### config.mk
export PLATFORM = ihp-sg13g2
export DESIGN_NAME = finger_run_counter
export DESIGN_NICKNAME = d
export VERILOG_FILES = /design/src/rtl/finger_run_counter.sv
export SDC_FILE = /design/constraint.sdc
export NUM_CORES = 1
export LEC_CHECK = 0
export BUFFER_PORTS_ARGS = -buffer_cell sg13g2_buf_2
export CAP_MARGIN = 40
export CORE_MARGIN = 25
export CORE_UTILIZATION = 40
export DETAILED_ROUTE_END_ITERATION = 8
export SKIP_CTS_REPAIR_TIMING = 1
export SLEW_MARGIN = 20
export SYNTH_ARGS = -nofsm -noshare
export SYNTH_HDL_FRONTEND = slang
export SYNTH_SLANG_ARGS = --single-unit
### constraint.sdc
create_clock -name clk -period 4.5 [get_ports clk]
set_clock_uncertainty 0.2 [all_clocks]
set_input_delay 0.225 -clock clk [delete_from_list [all_inputs] [get_ports clk]]
set_output_delay 0.225 -clock clk [all_outputs]
set_load 0.1 [all_outputs]
### src/rtl/finger_run_counter.sv
// Counts finger-width hand runs on one scan row above the latched palm; strobe lands one cycle after pixel (scan_row, hi).
// No backpressure: pixels are consumed whenever pix_valid is high, and state holds while it is low.
module finger_run_counter #(
    parameter int IMG_W         = 120,
    parameter int IMG_H         = 160,
    parameter int FINGER_OFFSET = 10,
    parameter int MARGIN        = 4,
    parameter int MIN_RUN       = 3,
    parameter int MAX_RUN       = 12,
    parameter int MAX_FINGERS   = 5
) (
    input  logic       clk,
    input  logic       rst,
    input  logic       frame_start,
    input  logic       pix_valid,
    input  logic       pix,
    input  logic [7:0] palm_r,
    input  logic [7:0] palm_c,
    input  logic [7:0] palm_w,
    input  logic       geom_valid,
    output logic [2:0] finger_count,
    output logic       count_valid,
    output logic       busy
);

    localparam int CW = $clog2(IMG_W);
    localparam int RW = $clog2(IMG_H);
    localparam logic [CW-1:0] COL_LAST   = CW'(IMG_W - 1);
    localparam logic [RW-1:0] ROW_LAST   = RW'(IMG_H - 1);
    localparam logic [9:0]    COL_LAST10 = 10'(IMG_W - 1);
    localparam logic [7:0]    OFS8       = 8'(FINGER_OFFSET);
    localparam logic [7:0]    MARGIN8    = 8'(MARGIN);
    localparam logic [7:0]    MIN8       = 8'(MIN_RUN);
    localparam logic [7:0]    MAX8       = 8'(MAX_RUN);
    localparam logic [2:0]    MAXF       = 3'(MAX_FINGERS);

    typedef enum logic [1:0] {
        ST_IDLE,
        ST_WAIT_ROW,
        ST_SCAN,
        ST_DONE
    } state_t;

    state_t        r_state;
    logic [RW-1:0] r_row;
    logic [CW-1:0] r_col;
    logic [7:0]    r_scan_row;
    logic [7:0]    r_lo;
    logic [7:0]    r_hi;
    logic [7:0]    r_run;
    logic [2:0]    r_cnt;
    logic [2:0]    r_finger_count;
    logic          r_count_valid;
    logic          r_busy;

    logic          w_fs;
    logic [RW-1:0] w_cur_row;
    logic [CW-1:0] w_cur_col;
    logic [RW-1:0] w_nxt_row;
    logic [CW-1:0] w_nxt_col;
    logic [7:0]    w_cur_row8;
    logic [7:0]    w_cur_col8;

    logic [9:0]    w_hi_sum;
    logic [7:0]    w_new_row;
    logic [7:0]    w_new_lo;
    logic [7:0]    w_new_hi;
    logic [7:0]    w_row_sel;
    logic [7:0]    w_lo_sel;
    logic [7:0]    w_hi_sel;
    logic          w_at_start;
    logic          w_at_hi;
    logic          w_in_win;
    logic          w_take;

    logic [7:0]    w_run_base;
    logic [2:0]    w_cnt_base;
    logic [7:0]    w_run_inc;
    logic [7:0]    w_run_close;
    logic [2:0]    w_cnt_inc;
    logic          w_is_finger;
    logic          w_do_close;
    logic [7:0]    w_run_nxt;
    logic [2:0]    w_cnt_nxt;

    // A frame_start pixel is always position (0,0), whatever the counters say.
    assign w_fs       = pix_valid & frame_start;
    assign w_cur_row  = w_fs ? '0 : r_row;
    assign w_cur_col  = w_fs ? '0 : r_col;
    assign w_cur_row8 = 8'(w_cur_row);
    assign w_cur_col8 = 8'(w_cur_col);

    always_comb begin
        w_nxt_col = w_cur_col + CW'(1);
        w_nxt_row = w_cur_row;
        if (w_cur_col == COL_LAST) begin
            w_nxt_col = '0;
            w_nxt_row = (w_cur_row == ROW_LAST) ? '0 : w_cur_row + RW'(1);
        end
    end

    always_ff @(posedge clk) begin
        if (rst) begin
            r_row <= '0;
            r_col <= '0;
        end else if (pix_valid) begin
            r_row <= w_nxt_row;
            r_col <= w_nxt_col;
        end
    end

    // Window edges are computed wide enough that palm_c + palm_w + MARGIN cannot wrap before clamping.
    assign w_hi_sum  = 10'(palm_c) + 10'(palm_w) + 10'(MARGIN);
    assign w_new_hi  = (w_hi_sum > COL_LAST10) ? 8'(IMG_W - 1) : w_hi_sum[7:0];
    assign w_new_row = (palm_r < OFS8)    ? 8'd0 : palm_r - OFS8;
    assign w_new_lo  = (palm_c < MARGIN8) ? 8'd0 : palm_c - MARGIN8;

    assign w_row_sel  = w_fs ? w_new_row : r_scan_row;
    assign w_lo_sel   = w_fs ? w_new_lo  : r_lo;
    assign w_hi_sel   = w_fs ? w_new_hi  : r_hi;
    assign w_at_start = (w_cur_row8 == w_row_sel) && (w_cur_col8 == w_lo_sel);
    assign w_at_hi    = (w_cur_col8 == w_hi_sel);
    assign w_in_win   = (w_cur_col8 >= r_lo);

    always_comb begin
        w_take = 1'b0;
        if (w_fs) begin
            w_take = geom_valid && w_at_start;
        end else if (pix_valid) begin
            w_take = ((r_state == ST_SCAN) && w_in_win) ||
                     ((r_state == ST_WAIT_ROW) && w_at_start);
        end
    end

    // The first window pixel always starts from a clean run and count.
    assign w_run_base = ((r_state == ST_SCAN) && !w_fs) ? r_run : 8'd0;
    assign w_cnt_base = ((r_state == ST_SCAN) && !w_fs) ? r_cnt : 3'd0;

    always_comb begin
        w_run_inc   = (w_run_base == 8'hFF) ? 8'hFF : w_run_base + 8'd1;
        w_run_close = pix ? w_run_inc : w_run_base;
        w_is_finger = (w_run_close >= MIN8) && (w_run_close <= MAX8);
        w_cnt_inc   = (w_cnt_base >= MAXF) ? MAXF : w_cnt_base + 3'd1;
        w_do_close  = w_at_hi || (!pix && (w_run_base != 8'd0));
        w_run_nxt   = w_do_close ? 8'd0 : w_run_close;
        w_cnt_nxt   = (w_do_close && w_is_finger) ? w_cnt_inc : w_cnt_base;
    end

    always_ff @(posedge clk) begin
        if (rst) begin
            r_state        <= ST_IDLE;
            r_scan_row     <= '0;
            r_lo           <= '0;
            r_hi           <= '0;
            r_run          <= '0;
            r_cnt          <= '0;
            r_finger_count <= '0;
            r_count_valid  <= 1'b0;
            r_busy         <= 1'b0;
        end else begin
            r_count_valid <= 1'b0;
            if (w_fs && geom_valid) begin
                r_scan_row <= w_new_row;
                r_lo       <= w_new_lo;
                r_hi       <= w_new_hi;
            end
            if (w_take) begin
                r_run <= w_run_nxt;
                r_cnt <= w_cnt_nxt;
                if (w_at_hi) begin
                    r_state        <= ST_DONE;
                    r_busy         <= 1'b0;
                    r_count_valid  <= 1'b1;
                    r_finger_count <= w_cnt_nxt;
                end else begin
                    r_state <= ST_SCAN;
                    r_busy  <= 1'b1;
                end
            end else if (w_fs) begin
                // A new frame always aborts whatever was in flight, without a strobe.
                r_run <= '0;
                r_cnt <= '0;
                if (geom_valid) begin
                    r_state <= ST_WAIT_ROW;
                    r_busy  <= 1'b1;
                end else begin
                    r_state <= ST_IDLE;
                    r_busy  <= 1'b0;
                end
            end else if (r_state == ST_DONE) begin
                r_state <= ST_IDLE;
                r_busy  <= 1'b0;
            end
        end
    end

    assign finger_count = r_finger_count;
    assign count_valid  = r_count_valid;
    assign busy         = r_busy;

endmodule

### ihp-sg13g2_excerpts/config.mk
# Some lines of ihp-sg13g2/config.mk
# A value set with ?= is a default, which the design's own settings replace.
export DONT_USE_CELLS += \
sg13g2_lgcp_1 \
sg13g2_sighold \
sg13g2_slgcp_1 \
sg13g2_dfrbp_2
export IO_PLACER_V ?= Metal2
export IO_PLACER_H ?= Metal3
export MIN_ROUTING_LAYER    ?= Metal2
export MAX_ROUTING_LAYER    ?= Metal5
### ihp-sg13g2_excerpts/tech.lef
# Some lines of ihp-sg13g2/lef/sg13g2_tech.lef
LAYER Metal1
  TYPE ROUTING ;
  DIRECTION HORIZONTAL ;
  PITCH 0.42 ;
  WIDTH 0.16 ;
END Metal1
LAYER Metal2
  TYPE ROUTING ;
  DIRECTION VERTICAL ;
  PITCH 0.48 ;
  WIDTH 0.20 ;
END Metal2
LAYER Metal3
  TYPE ROUTING ;
  DIRECTION HORIZONTAL ;
  PITCH 0.42 ;
  WIDTH 0.20 ;
END Metal3
LAYER Metal4
  TYPE ROUTING ;
  DIRECTION VERTICAL ;
  PITCH 0.48 ;
  WIDTH 0.20 ;
END Metal4
LAYER Metal5
  TYPE ROUTING ;
  DIRECTION HORIZONTAL ;
  PITCH 0.42 ;
  WIDTH 0.20 ;
END Metal5
# Some lines of ihp-sg13g2/lef/sg13g2_stdcell.lef
SITE CoreSite
  CLASS CORE ;
  SIZE 0.48 BY 3.78 ;
END CoreSite
### ihp-sg13g2_excerpts/setRC.tcl
# Some lines of ihp-sg13g2/setRC.tcl
# kohm/um and pF/um, for estimates until the routed wires are extracted.
set_layer_rc -layer Metal2 -resistance 2.53519E-03 -capacitance 1.69121E-04
set_layer_rc -layer Metal3 -resistance 1.54329E-03 -capacitance 1.82832E-04
set_layer_rc -layer Metal4 -resistance 6.31424E-04 -capacitance 1.66454E-04
set_layer_rc -layer Metal5 -resistance 6.84051E-04 -capacitance 8.57431E-05
set_wire_rc -signal -resistance 2.07259E-03 -capacitance 1.73072E-04
set_wire_rc -clock -resistance 2.48603E-03 -capacitance 1.44812E-04
### ihp-sg13g2_excerpts/cells.lib
/* Parts of the Liberty data used for synthesis and timing (excerpt, values as in the source).
   Cells: for some kinds of gate, the type with the most instances after synthesis (run 1). It also
   covers part of the worst setup path after synthesis (run 1). Some of that path's arcs have their
   delay table, in full. Everything else is left out. */
/* ihp-sg13g2/lib/sg13g2_stdcell_typ_1p20V_25C.lib */
library (sg13g2_stdcell_typ_1p20V_25C) {
  delay_model : table_lookup;
  capacitive_load_unit (1,pf);
  leakage_power_unit : "1pW";
  time_unit : "1ns";
  voltage_unit : "1V";
  nom_temperature : 25;
  nom_voltage : 1.2;
  operating_conditions (sg13g2_stdcell_typ_1p20V_25C) {
    process : 1;
    temperature : 25;
    voltage : 1.2;
  }
  lu_table_template (TIMING_DELAY_7x7ds1) {
    variable_1 : input_net_transition;
    variable_2 : total_output_net_capacitance;
  }
  cell (sg13g2_and2_2) {
    area : 10.8864;
    pin (X) {
      direction : "output";
      function : "(A*B)";
      timing () {
        related_pin : "B";
        timing_sense : positive_unate;
        timing_type : combinational;
        cell_fall (TIMING_DELAY_7x7ds1) {
          index_1 ("0.0186, 0.0966, 0.174, 0.3294, 0.6408, 1.263, 2.5074");
          index_2 ("0.001, 0.0468, 0.078, 0.1296, 0.216, 0.36, 0.6");
          values ( \
            "0.074497, 0.139171, 0.174708, 0.232381, 0.328443, 0.488032, 0.753832", \
            "0.114146, 0.179688, 0.215261, 0.273043, 0.369015, 0.528655, 0.794549", \
            "0.142229, 0.209803, 0.245501, 0.303353, 0.399345, 0.559058, 0.824932", \
            "0.18397, 0.255724, 0.29167, 0.349391, 0.445371, 0.605014, 0.870596", \
            "0.242549, 0.323511, 0.359714, 0.41697, 0.512888, 0.672195, 0.937362", \
            "0.315957, 0.410957, 0.44954, 0.508176, 0.602222, 0.761617, 1.02617", \
            "0.411332, 0.526276, 0.568827, 0.629233, 0.725502, 0.883789, 1.14748" \
          );
        }
      }
    }
    pin (A) {
      direction : "input";
      capacitance : 0.00253864;
      rise_capacitance : 0.00254264;
      fall_capacitance : 0.00253463;
    }
    pin (B) {
      direction : "input";
      capacitance : 0.00255322;
      rise_capacitance : 0.00261141;
      fall_capacitance : 0.00249503;
    }
  }
  cell (sg13g2_buf_8) {
    area : 23.5872;
    pin (X) {
      direction : "output";
      function : "A";
      timing () {
        related_pin : "A";
        timing_sense : positive_unate;
        timing_type : combinational;
        cell_fall (TIMING_DELAY_7x7ds1) {
          index_1 ("0.0186, 0.0966, 0.174, 0.3294, 0.6408, 1.263, 2.5074");
          index_2 ("0.001, 0.1872, 0.312, 0.5184, 0.864, 1.44, 2.4");
          values ( \
            "0.0630408, 0.128584, 0.164302, 0.222447, 0.319423, 0.480942, 0.749679", \
            "0.100198, 0.166951, 0.202729, 0.260967, 0.357986, 0.519298, 0.787991", \
            "0.124937, 0.193854, 0.229647, 0.287936, 0.384826, 0.546217, 0.814808", \
            "0.160674, 0.234479, 0.270332, 0.328381, 0.425315, 0.58644, 0.855168", \
            "0.209615, 0.292884, 0.329405, 0.386781, 0.483137, 0.643491, 0.912004", \
            "0.270826, 0.368124, 0.405768, 0.465241, 0.5607, 0.720198, 0.98756", \
            "0.347584, 0.465706, 0.509064, 0.569767, 0.666411, 0.82741, 1.09411" \
          );
        }
      }
    }
    pin (A) {
      direction : "input";
      capacitance : 0.00856578;
      rise_capacitance : 0.00870885;
      fall_capacitance : 0.00842272;
    }
  }
  cell (sg13g2_dfrbpq_1) {
    area : 48.9888;
    cell_leakage_power : 510.516;
    pin (Q) {
      direction : "output";
      function : "IQ";
    }
    pin (CLK) {
      direction : "input";
      capacitance : 0.00276968;
      rise_capacitance : 0.00296935;
      fall_capacitance : 0.00253673;
    }
    pin (D) {
      direction : "input";
      capacitance : 0.00141962;
      rise_capacitance : 0.00140953;
      fall_capacitance : 0.00142972;
    }
    pin (RESET_B) {
      direction : "input";
      capacitance : 0.00508666;
      rise_capacitance : 0.00509659;
      fall_capacitance : 0.00507838;
    }
    ff (IQ,IQN) {
      clear : "RESET_B'";
      clocked_on : "CLK";
      next_state : "D";
    }
  }
  cell (sg13g2_nand4_1) {
    area : 10.8864;
    pin (Y) {
      direction : "output";
      function : "!(A*B*C*D)";
      timing () {
        related_pin : "D";
        timing_sense : negative_unate;
        timing_type : combinational;
        cell_fall (TIMING_DELAY_7x7ds1) {
          index_1 ("0.0186, 0.0966, 0.174, 0.3294, 0.6408, 1.263, 2.5074");
          index_2 ("0.001, 0.0234, 0.039, 0.0648, 0.108, 0.18, 0.3");
          values ( \
            "0.0829563, 0.26089, 0.383439, 0.585524, 0.924268, 1.4886, 2.429", \
            "0.108794, 0.289985, 0.412895, 0.615797, 0.954387, 1.51909, 2.45905", \
            "0.1265, 0.313436, 0.436884, 0.639755, 0.978807, 1.54337, 2.48389", \
            "0.15249, 0.354015, 0.480567, 0.684932, 1.02435, 1.58912, 2.53059", \
            "0.187634, 0.422377, 0.557601, 0.77073, 1.11463, 1.68012, 2.62139", \
            "0.228723, 0.531543, 0.685669, 0.918641, 1.28188, 1.86062, 2.80524", \
            "0.284925, 0.693449, 0.885356, 1.15815, 1.56272, 2.18255, 3.1595" \
          );
        }
      }
    }
    pin (A) {
      direction : "input";
      capacitance : 0.00287103;
      rise_capacitance : 0.00290247;
      fall_capacitance : 0.00283958;
    }
    pin (B) {
      direction : "input";
      capacitance : 0.00301034;
      rise_capacitance : 0.00310698;
      fall_capacitance : 0.00291369;
    }
    pin (C) {
      direction : "input";
      capacitance : 0.00302907;
      rise_capacitance : 0.00313842;
      fall_capacitance : 0.00291972;
    }
    pin (D) {
      direction : "input";
      capacitance : 0.00299934;
      rise_capacitance : 0.00312127;
      fall_capacitance : 0.00287742;
    }
  }
  cell (sg13g2_nor2_1) {
    area : 7.2576;
    cell_leakage_power : 82.9235;
    pin (Y) {
      direction : "output";
      function : "!(A+B)";
    }
    pin (A) {
      direction : "input";
      capacitance : 0.00304068;
      rise_capacitance : 0.00301218;
      fall_capacitance : 0.00306918;
    }
    pin (B) {
      direction : "input";
      capacitance : 0.00291906;
      rise_capacitance : 0.00299277;
      fall_capacitance : 0.00284534;
    }
  }
  cell (sg13g2_o21ai_1) {
    area : 9.072;
    cell_leakage_power : 126.64;
    pin (Y) {
      direction : "output";
      function : "!((A1+A2)*B1)";
    }
    pin (A1) {
      direction : "input";
      capacitance : 0.00337155;
      rise_capacitance : 0.00346418;
      fall_capacitance : 0.00327892;
    }
    pin (A2) {
      direction : "input";
      capacitance : 0.0033406;
      rise_capacitance : 0.00352754;
      fall_capacitance : 0.00315366;
    }
    pin (B1) {
      direction : "input";
      capacitance : 0.00320963;
      rise_capacitance : 0.00329962;
      fall_capacitance : 0.00311964;
    }
  }
}
==> Cells and area after synthesis (run 1), for the excerpt's cell types <==
{ "synth_cell_usage": {"columns": ["lib_cell", "n", "area_um2"], "rows": [
  ["o21ai_1", 60, 544.3],
  ["dfrbpq_1", 56, 2743.4],
  ["nor2_1", 53, 384.7],
  ["nand4_1", 15, 163.3],
  ["buf_8", 3, 70.8],
  ["and2_2", 1, 10.9],
  ["types not in the excerpt (31)", 385, 3849.2],
  ["all cells", 573, 7766.5]
]} }

==> Slew, load and delay along the worst setup path after synthesis (run 1) <==
OpenSTA, ideal clock, no wires.
{ "synth_path_start": {"path_kind": "in2reg", "input_arrival_ns": 0.2250} }
{ "synth_arcs": {"columns": ["lib_cell", "arc", "edges", "input_transition_ns", "fanout", "output_load_pF", "arc_delay_ns", "t_out_ns"], "rows": [
  ["buf_8", "A -> X", "fall -> fall", 0.0000, 6, 0.0162, 0.0595, 0.2845],
  ["and2_2", "B -> X", "fall -> fall", 0.0211, 1, 0.0084, 0.0862, 0.3708],
  ["buf_8", "A -> X", "fall -> fall", 0.0292, 8, 0.0382, 0.0812, 0.4520],
  ["buf_16", "A -> X", "fall -> fall", 0.0301, 10, 0.0322, 0.0741, 0.5261],
  ["nor4_2", "A -> Y", "fall -> rise", 0.0224, 2, 0.0057, 0.1409, 0.6670],
  ["a22oi_1", "A2 -> Y", "rise -> fall", 0.1134, 1, 0.0036, 0.0949, 0.7619],
  ["buf_4", "A -> X", "fall -> fall", 0.0629, 5, 0.0169, 0.0948, 0.8567],
  ["nor4_2", "A -> Y", "fall -> rise", 0.0294, 5, 0.0152, 0.1997, 1.0564],
  ["nand4_1", "D -> Y", "rise -> fall", 0.1922, 1, 0.0031, 0.1474, 1.2038],
  ["o21ai_1", "B1 -> Y", "fall -> rise", 0.0828, 2, 0.0058, 0.0660, 1.2698],
  ["nand4_1", "D -> Y", "rise -> fall", 0.1025, 1, 0.0031, 0.1273, 1.3972],
  ["o21ai_1", "B1 -> Y", "fall -> rise", 0.0805, 1, 0.0014, 0.0468, 1.4440]
]} }
{ "synth_path_end": {"arrival_ns": 1.4440, "t_required_ns": 4.1707, "path_slack_ns": 2.7268} }

==> results of run 1 <==
logic make-up (layout without fill, tap and decap cells):
kind of cell	Yosys count	after routing	share of synthesized area
simple gates	250	250	0.294
compound gates	146	146	0.189
buf+inv	80	99	0.0869
flops	56	56	0.353
xor+xnor	36	36	0.0673
mux	4	4	0.00934
other cells	1	56	0.000934
Yosys cell counts, drive strengths merged:
master,number,area share
a21o,11,0.018
a21oi,40,0.047
a221oi,9,0.017
a22oi,26,0.036
and2,16,0.019
and3,6,0.0098
and4,5,0.0093
buf,45,0.062
dfrbpq,56,0.35
inv,35,0.025
mux2,4,0.0093
nand2,55,0.053
nand2b,13,0.015
nand3,21,0.025
nand3b,1,0.0016
nand4,15,0.021
nor2,54,0.051
nor2b,15,0.018
nor3,16,0.021
nor4,17,0.029
o21ai,60,0.070
or2,10,0.012
or3,4,0.0065
or4,2,0.0037
tiehi,1,0.00093
xnor2,17,0.032
xor2,19,0.036
metrics by stage:
step | setup WS [ns] | std cells | area [sq um]
after CTS | 2.52 | 647 | 8360
after global placement | 2.43 | 638 | 8140
after floorplan | 2.73 | 628 | 8170
final | 2.55 | 647 | 8360
after detailed placement | 2.42 | 638 | 8140
after global routing | 2.34 | 647 | 8360
cell usage in the layout (no fill, tap or decap), types with 6 or more instances in the layout:
cell and n:
tiehi 56, inv_1 35, buf_8 9, o21ai_1 60
and2_1 15, a22oi_1 26, a21oi_1 39, nor4_1 13
and3_1 6, or2_1 10, nand3_1 21, nand4_1 15
nand2_1 52, buf_1 21, nor2_1 53, nand2b_1 13
nor3_1 14, a21o_1 11, dfrbpq_1 56, xnor2_1 17
nor2b_1 15, xor2_1 19, a221oi_1 9, buf_2 34
flip-flops by register name, summed over array words and instances (netlist names):
register and count:
busy 1, count_valid 1, finger_count 3, r_cnt 3, r_col 7, r_hi 7, r_lo 8, r_row 8
r_run 8, r_scan_row 8, r_state 2
critical path, delay by kind of cell, from the launching register on:
kind / cells / cell delay (ns)
simple gates: 4 / 0.63
xor+xnor: 1 / 0.14
compound gates: 3 / 0.55
flops: 1 / 0.31
cell type report:
| cell class | instances | area (sq um) |
|---|---|---|
| clock buffer | 9 | 212 |
| fill | 1202 | 10500 |
| inverter | 35 | 191 |
| multi-input combinational | 436 | 4340 |
| sequential | 56 | 2740 |
| tie | 56 | 406 |
| timing repair buffer | 55 | 461 |
power by group:
part | internal, uW | switching, uW | total, uW
clock network | 147 | 122 | 270
logic | 44.9 | 75.4 | 120
registers | 686 | 7.32 | 694
metal layers:
| layer | global-route usage | part of all wire | vias up |
|---|---|---|---|
| Metal5 | 0 | 0.00051 | - |
| Metal4 | 0.00271 | 0.049 | 4 |
| Metal3 | 0.0887 | 0.42 | 136 |
| Metal2 | 0.156 | 0.53 | 1836 |
| Metal1 | - | - | 2122 |
worst max path at each step:
stage / from / endpoint / slack, ns
after floorplan: frame_start / finger_count[2] / 2.73
after global placement: frame_start / r_run[7] / 2.43
after detailed placement: frame_start / r_run[7] / 2.42
after CTS: r_col[0] / busy / 2.52
after global routing: r_col[0] / busy / 2.34
final: r_col[0] / busy / 2.55
==> impl_metrics.ini, run 1 <==
[clock_network]
clock_latency_ns = 0.18
clk_pin_slew_ns = 0.04
htreeDepth = 3
clockBufferDepth = 2
tritoncts = done
cts.sinks = 56
cts_buffers = 9
cts-root-buf = buf_8

[sta]
max_slew_margin = 0.840
setup_tns_ns = 0
max_freq_mhz = 512
period_minus_slack_ns = 1.95
finalCritPeriodShare = 0.434
slew_viol_final = 0
drv_fanout = 0
rsz0062_at_grt = false
final-hold-violation-count = 0
setup-violations-final = 0
holdWs_ns = 0.0221
tightest_slew_ns = 0.401

[worst_setup_path]
worstSetupStartpointType = flop
cp.required_ns = 4.35
cp.arrival_ns = 1.80
end_kind = flop
r2r_cells = 8
criticalPathCategory = reg -> reg
cpPeakStageDelay_ns = 0.31
r2r_end = busy
critPathSlowestCell = dfrbpq_1
path_max_fanout = 8
reg2reg_setup_slack_ns = 2.55
crit_chain = xnor2_1, nand4_1, nor4_1, or2_1, a22oi_1, a21oi_1, nand3_1, o21ai_1
r2r_start = r_col[0]

[synth]
syn_inst = 573
ys_seq_area_frac = 0.353
avgSynthCellArea_sq_um = 13.6
syn_area_sq_um = 7770
ys_warn_count = 1
ys_ff_latch = 56
synth.distinct_cells = 37

[cells_and_area]
final_layout_size_suffix_gt1_frac = 0.0850
utilization = 0.443
diodes = 0
fin_nets = 679
area_delta_synth_final_pct = 7.57

[power]
power_uw = 1080
power_density_nw_per_um2 = 130
vdd_ir_drop_max_uv = 1550
p_leak_uw = 0.680

[route]
dr_wl_metal3_mm = 6.63
wl_mm = 15.7
wl_metal2_mm = 8.33
wl_metal4_um = 767
remaining_drc_errors = 0
initialDrtViolationCount = 253
drt-vias-per-instance = 6.33
drt-pass1-iter-count = 4
vias = 4098
ant_nets = 0
wl_per_cell_um = 24.3

[placement]
gp_congestion = 0.542
post-dp-hpwl_mm = 12.7
io_buffers = 34

[floorplan]
core_sq_um = 18900
ios = 35
rows = 36
dieArea_sq_um = 35900
start_util = 0.411
taps = 0
die_y_um = 189
die_w_um = 189

[global_route]
grt_usage = 0.0600
antenna_found_initial = 0
grt_max_degree = 9
grt_pass1_wl_mm = 25.5
gr-total-overflow = 0
grt_pass1_vias = 3991

[worst_hold_path]
holdPathEnd = r_col[4]
hp-class = in -> reg
holdPathStages = 2
hold_start = rst

[run]
drv_cap = 0

[outcome]
status = finished, final reports clean
(Power assumes the default switching activity.)
==> run 2, diff against run 1 <==
Clock period 4.5 ns to 1.75 ns, I/O delays scaled along.
==> impl_metrics.ini, run 2 (synthesized netlist as in run 1, its figures left out) <==
[run]
drv_cap = 0

[floorplan]
taps = 0
dieArea_sq_um = 35900
ios = 35
die_y_um = 189
core_sq_um = 18900
die_w_um = 189
start_util = 0.411
rows = 36

[cells_and_area]
final_layout_size_suffix_gt1_frac = 0.127
mostFrequentLayoutCell = buf_1
area_delta_synth_final_pct = 18.5
fin_nets = 763
fin_area_sq_um = 9200
diodes = 0
layout_common_cells = buf_1, o21ai_1, tiehi
fin_cells = 731

[route]
remaining_drc_errors = 0
drt-vias-per-instance = 6.23
wl_per_cell_um = 23.5
ant_nets = 0
drt-pass1-iter-count = 4
wl_mm = 17.2
initialDrtViolationCount = 297
vias = 4557

[sta]
max_freq_mhz = 571
tightest_slew_ns = 0.326
setup-violations-final = 1
rsz0062_at_grt = true
holdWs_ns = -0.00373
finalCritPeriodShare = 1.00
drv_fanout = 0
slew_viol_final = 0
period_minus_slack_ns = 1.75
max_slew_margin = 0.870
final-hold-violation-count = 1
setup_ws_ns = -0.00140

[placement]
gp_congestion = 0.529
dpl-instance-area_sq_um = 8560
post-dp-hpwl_mm = 13.5
io_buffers = 34
dp.cells = 694

[power]
swShare = 0.193
power.net_switching_uw = 550
power_density_nw_per_um2 = 309
intPower_uw = 2300
vdd_ir_drop_max_uv = 2710
combPwrFrac = 0.129
p_clk_frac = 0.244
p_seq_frac = 0.626
p_leak_uw = 0.637

[worst_setup_path]
criticalPathCategory = reg -> reg
cp.arrival_ns = 1.61
path_max_fanout = 7
cp.required_ns = 1.61
worstSetupStartpointType = flop
end_kind = flop

[clock_network]
cts.sinks = 56
cts-root-buf = buf_8
clock_latency_ns = 0.18
clockBufferDepth = 2
tritoncts = done
htreeDepth = 3
cts_buffers = 9
clk_pin_slew_ns = 0.03

[global_route]
grt_pass1_vias = 4175
antenna_found_initial = 0
grt_pass1_wl_mm = 26.4
gr-total-overflow = 0
grt_max_degree = 9
grt_usage = 0.0625

[outcome]
violations = hold timing, setup timing
status = finished, violations left

[worst_hold_path]
hp-class = in -> reg
run 2: cell types whose count changed in the layout (fill, tap and decap cells not counted), sizes merged:
| cell | delta |
|---|---|
| buf | +74 |
| dlygate4sd3 | +10 |
run 2: cell type report:
| cell class | instances | area, sq um |
|---|---|---|
| Clock buffer | 9 | 212 |
| Fill cell | 1166 | 9670 |
| Inverter | 35 | 192 |
| Multi-Input combinational cell | 436 | 4410 |
| Sequential cell | 56 | 2760 |
| Tie cell | 56 | 406 |
| Timing Repair Buffer | 139 | 1220 |
run 2: power by group through the flow:
stage	logic (uW)	clock network (uW)	registers [uW]
2_1_floorplan	243	0	1800
3_3_place_gp	325	0	1800
3_5_place_dp	332	0	1800
4_1_cts	334	714	1780
5_1_grt	405	762	1780
6_report	368	696	1780
run 2: path summary, 6_finish.rpt:
check	slack (ns)	startpoint	end	depth (start not counted)
hold reg to reg	0.10	finger_count[2]	finger_count[2]	2
hold / removal	-0.004	palm_r[4]	r_scan_row[4]	4
setup reg to reg	-0.001	r_col[6]	finger_count[1]	10
setup / recovery	-0.001	r_col[6]	finger_count[1]	10
run 2: stage by stage:
| step | TNS [ns] | util | total power (uW) | setup slack (ns) |
|---|---|---|---|---|
| 2_1_floorplan | 0 | - | 2040 | 0.0644 |
| 3_3_place_gp | -0.0817 | 0.454 | 2120 | -0.0210 |
| 3_5_place_dp | -0.604 | 0.454 | 2130 | -0.0756 |
| 4_1_cts | -0.794 | 0.465 | 2830 | -0.0903 |
| 5_1_grt | -0.750 | 0.488 | 2950 | -0.0847 |
| 6_report | -0.00140 | 0.488 | 2850 | -0.00140 |
run 2: worst max-delay path: stages (launching register included):
cell and delay [ns]:
dfrbpq_2 0.22, xor2_1 0.12, nor4_2 0.20, a22oi_1 0.15
nor4_2 0.23, buf_1 0.14, buf_1 0.08, a21o_1 0.10
o21ai_1 0.07, nand4_1 0.06, o21ai_1 0.06
run 2: metal layers:
| metal | GRT usage | wire length [um] |
|---|---|---|
| Metal2 | 0.166 | 9400 |
| Metal3 | 0.0915 | 6960 |
| Metal4 | 0.000617 | 833 |
| Metal5 | 0 | 0 |
==> run 3, diff against run 2 <==
Settings changed: HOLD_SLACK_MARGIN set to 0.15, SLEW_MARGIN 20 to 5.
==> impl_metrics.ini, run 3 (synthesized netlist as in run 1, its figures left out) <==
[worst_setup_path]
criticalPathCategory = reg -> reg
path_max_fanout = 6
worstSetupStartpointType = flop
cp.arrival_ns = 1.61
end_kind = flop
reg2reg_setup_slack_ns = -0.004
cp.required_ns = 1.61

[power]
vdd_ir_drop_max_uv = 2650
combPwrFrac = 0.144
p_seq_frac = 0.615
power_uw = 2900
p_leak_uw = 0.617
power_density_nw_per_um2 = 298
power.net_switching_uw = 562
intPower_uw = 2340
p_clk_frac = 0.242
swShare = 0.194

[sta]
period_minus_slack_ns = 1.75
slew_viol_final = 0
setup-violations-final = 1
tightest_slew_ns = 0.327
rsz0062_at_grt = true
setup_ws_ns = -0.00387
final-hold-violation-count = 0
drv_fanout = 0
max_freq_mhz = 570
max_slew_margin = 0.869
finalCritPeriodShare = 1.00

[floorplan]
start_util = 0.411
taps = 0
core_sq_um = 18900
die_w_um = 189
die_y_um = 189
dieArea_sq_um = 35900
ios = 35
rows = 36

[global_route]
gr-total-overflow = 0
use_metal4 = 0.000617
grt_pass1_wl_mm = 26.4
grt_max_degree = 9
antenna_found_initial = 0
grt_usage = 0.0625
grt_pass1_vias = 4175
grt_busiest_layer = Metal2
metal2_usage = 0.166
grt_util_metal3 = 0.0915

[route]
initialDrtViolationCount = 275
remaining_drc_errors = 0
ant_nets = 0
drt-pass1-iter-count = 4
wl_mm = 18.1
drt-vias-per-instance = 6.17
vias = 4709
wl_per_cell_um = 23.7

[cells_and_area]
final_layout_size_suffix_gt1_frac = 0.122
utilization = 0.515
area_delta_synth_final_pct = 25.2
fin_nets = 795
num-fill-cells = 1127
diodes = 0
mostFrequentLayoutCell = buf_1
layout_common_cells = buf_1, o21ai_1, tiehi

[clock_network]
clock_latency_ns = 0.18
clockBufferDepth = 2
htreeDepth = 3
clk_pin_slew_ns = 0.03
tritoncts = done
cts.sinks = 56
cts-root-buf = buf_8
cts_buffers = 9

[placement]
io_buffers = 34
post-dp-hpwl_mm = 13.5
gp_congestion = 0.529

[outcome]
status = finished, violations left
violations = setup timing

[run]
drv_cap = 0

[worst_hold_path]
hp-class = reg -> reg
## run 3: cell count changes in the layout (fill, tap and decap cells not counted)
cell / delta
dlygate4sd3_1: +32
## run 3: power by group through the flow
| stage | combinational (uW) | clock (uW) | sequential [uW] |
|---|---|---|---|
| 6_report | 417 | 701 | 1780 |
| 3_5_place_dp | 332 | 0 | 1800 |
| 4_1_cts | 334 | 714 | 1780 |
| 3_3_place_gp | 325 | 0 | 1800 |
| 2_1_floorplan | 243 | 0 | 1800 |
| 5_1_grt | 456 | 763 | 1780 |
## run 3: layout make-up
cell class	instances	area (sq um)	area share
inverters	35	192	0.0198
flip-flops and latches	56	2760	0.284
repair buffers	171	1740	0.179
multi-input cells	436	4410	0.453
tie cells	56	406	0.0418
clock buffers	9	212	0.0218
## run 3: stage by stage
stage	hold slack (ns)	setup TNS [ns]	instance area, sq um	setup slack [ns]	std cells
2_1_floorplan	0.00182	0	8170	0.0644	628
3_3_place_gp	0.0793	-0.0817	8560	-0.0210	694
3_5_place_dp	0.0881	-0.604	8560	-0.0756	694
4_1_cts	-0.111	-0.794	8770	-0.0903	703
5_1_grt	0.154	-0.769	9730	-0.0845	763
6_report	0.121	-0.00387	9730	-0.00387	763
## run 3: per-layer routing
layer / up-vias / routed length, um
Metal1: 2355 / -
Metal2: 2146 / 10000
Metal3: 208 / 7080
Metal4: 0 / 932
Metal5: - / 0
## run 3: path summary, 6_finish.rpt
kind                                    start         endpoint  depth (start not counted)
worst max register to register       r_run[2]  finger_count[1]                         10
worst min-delay path            r_scan_row[5]    r_scan_row[5]                          2
worst max-delay path                 r_run[2]  finger_count[1]                         10
worst min register to register  r_scan_row[5]    r_scan_row[5]                          2
## run 3: worst max-delay path, cell delays in order (launching register included)
cell,delay (ns)
dfrbpq_1,0.24
nand2_1,0.11
nor3_2,0.12
mux2_2,0.22
nor4_2,0.22
buf_1,0.13
buf_1,0.08
a21o_1,0.10
o21ai_1,0.07
nand4_1,0.06
o21ai_1,0.06
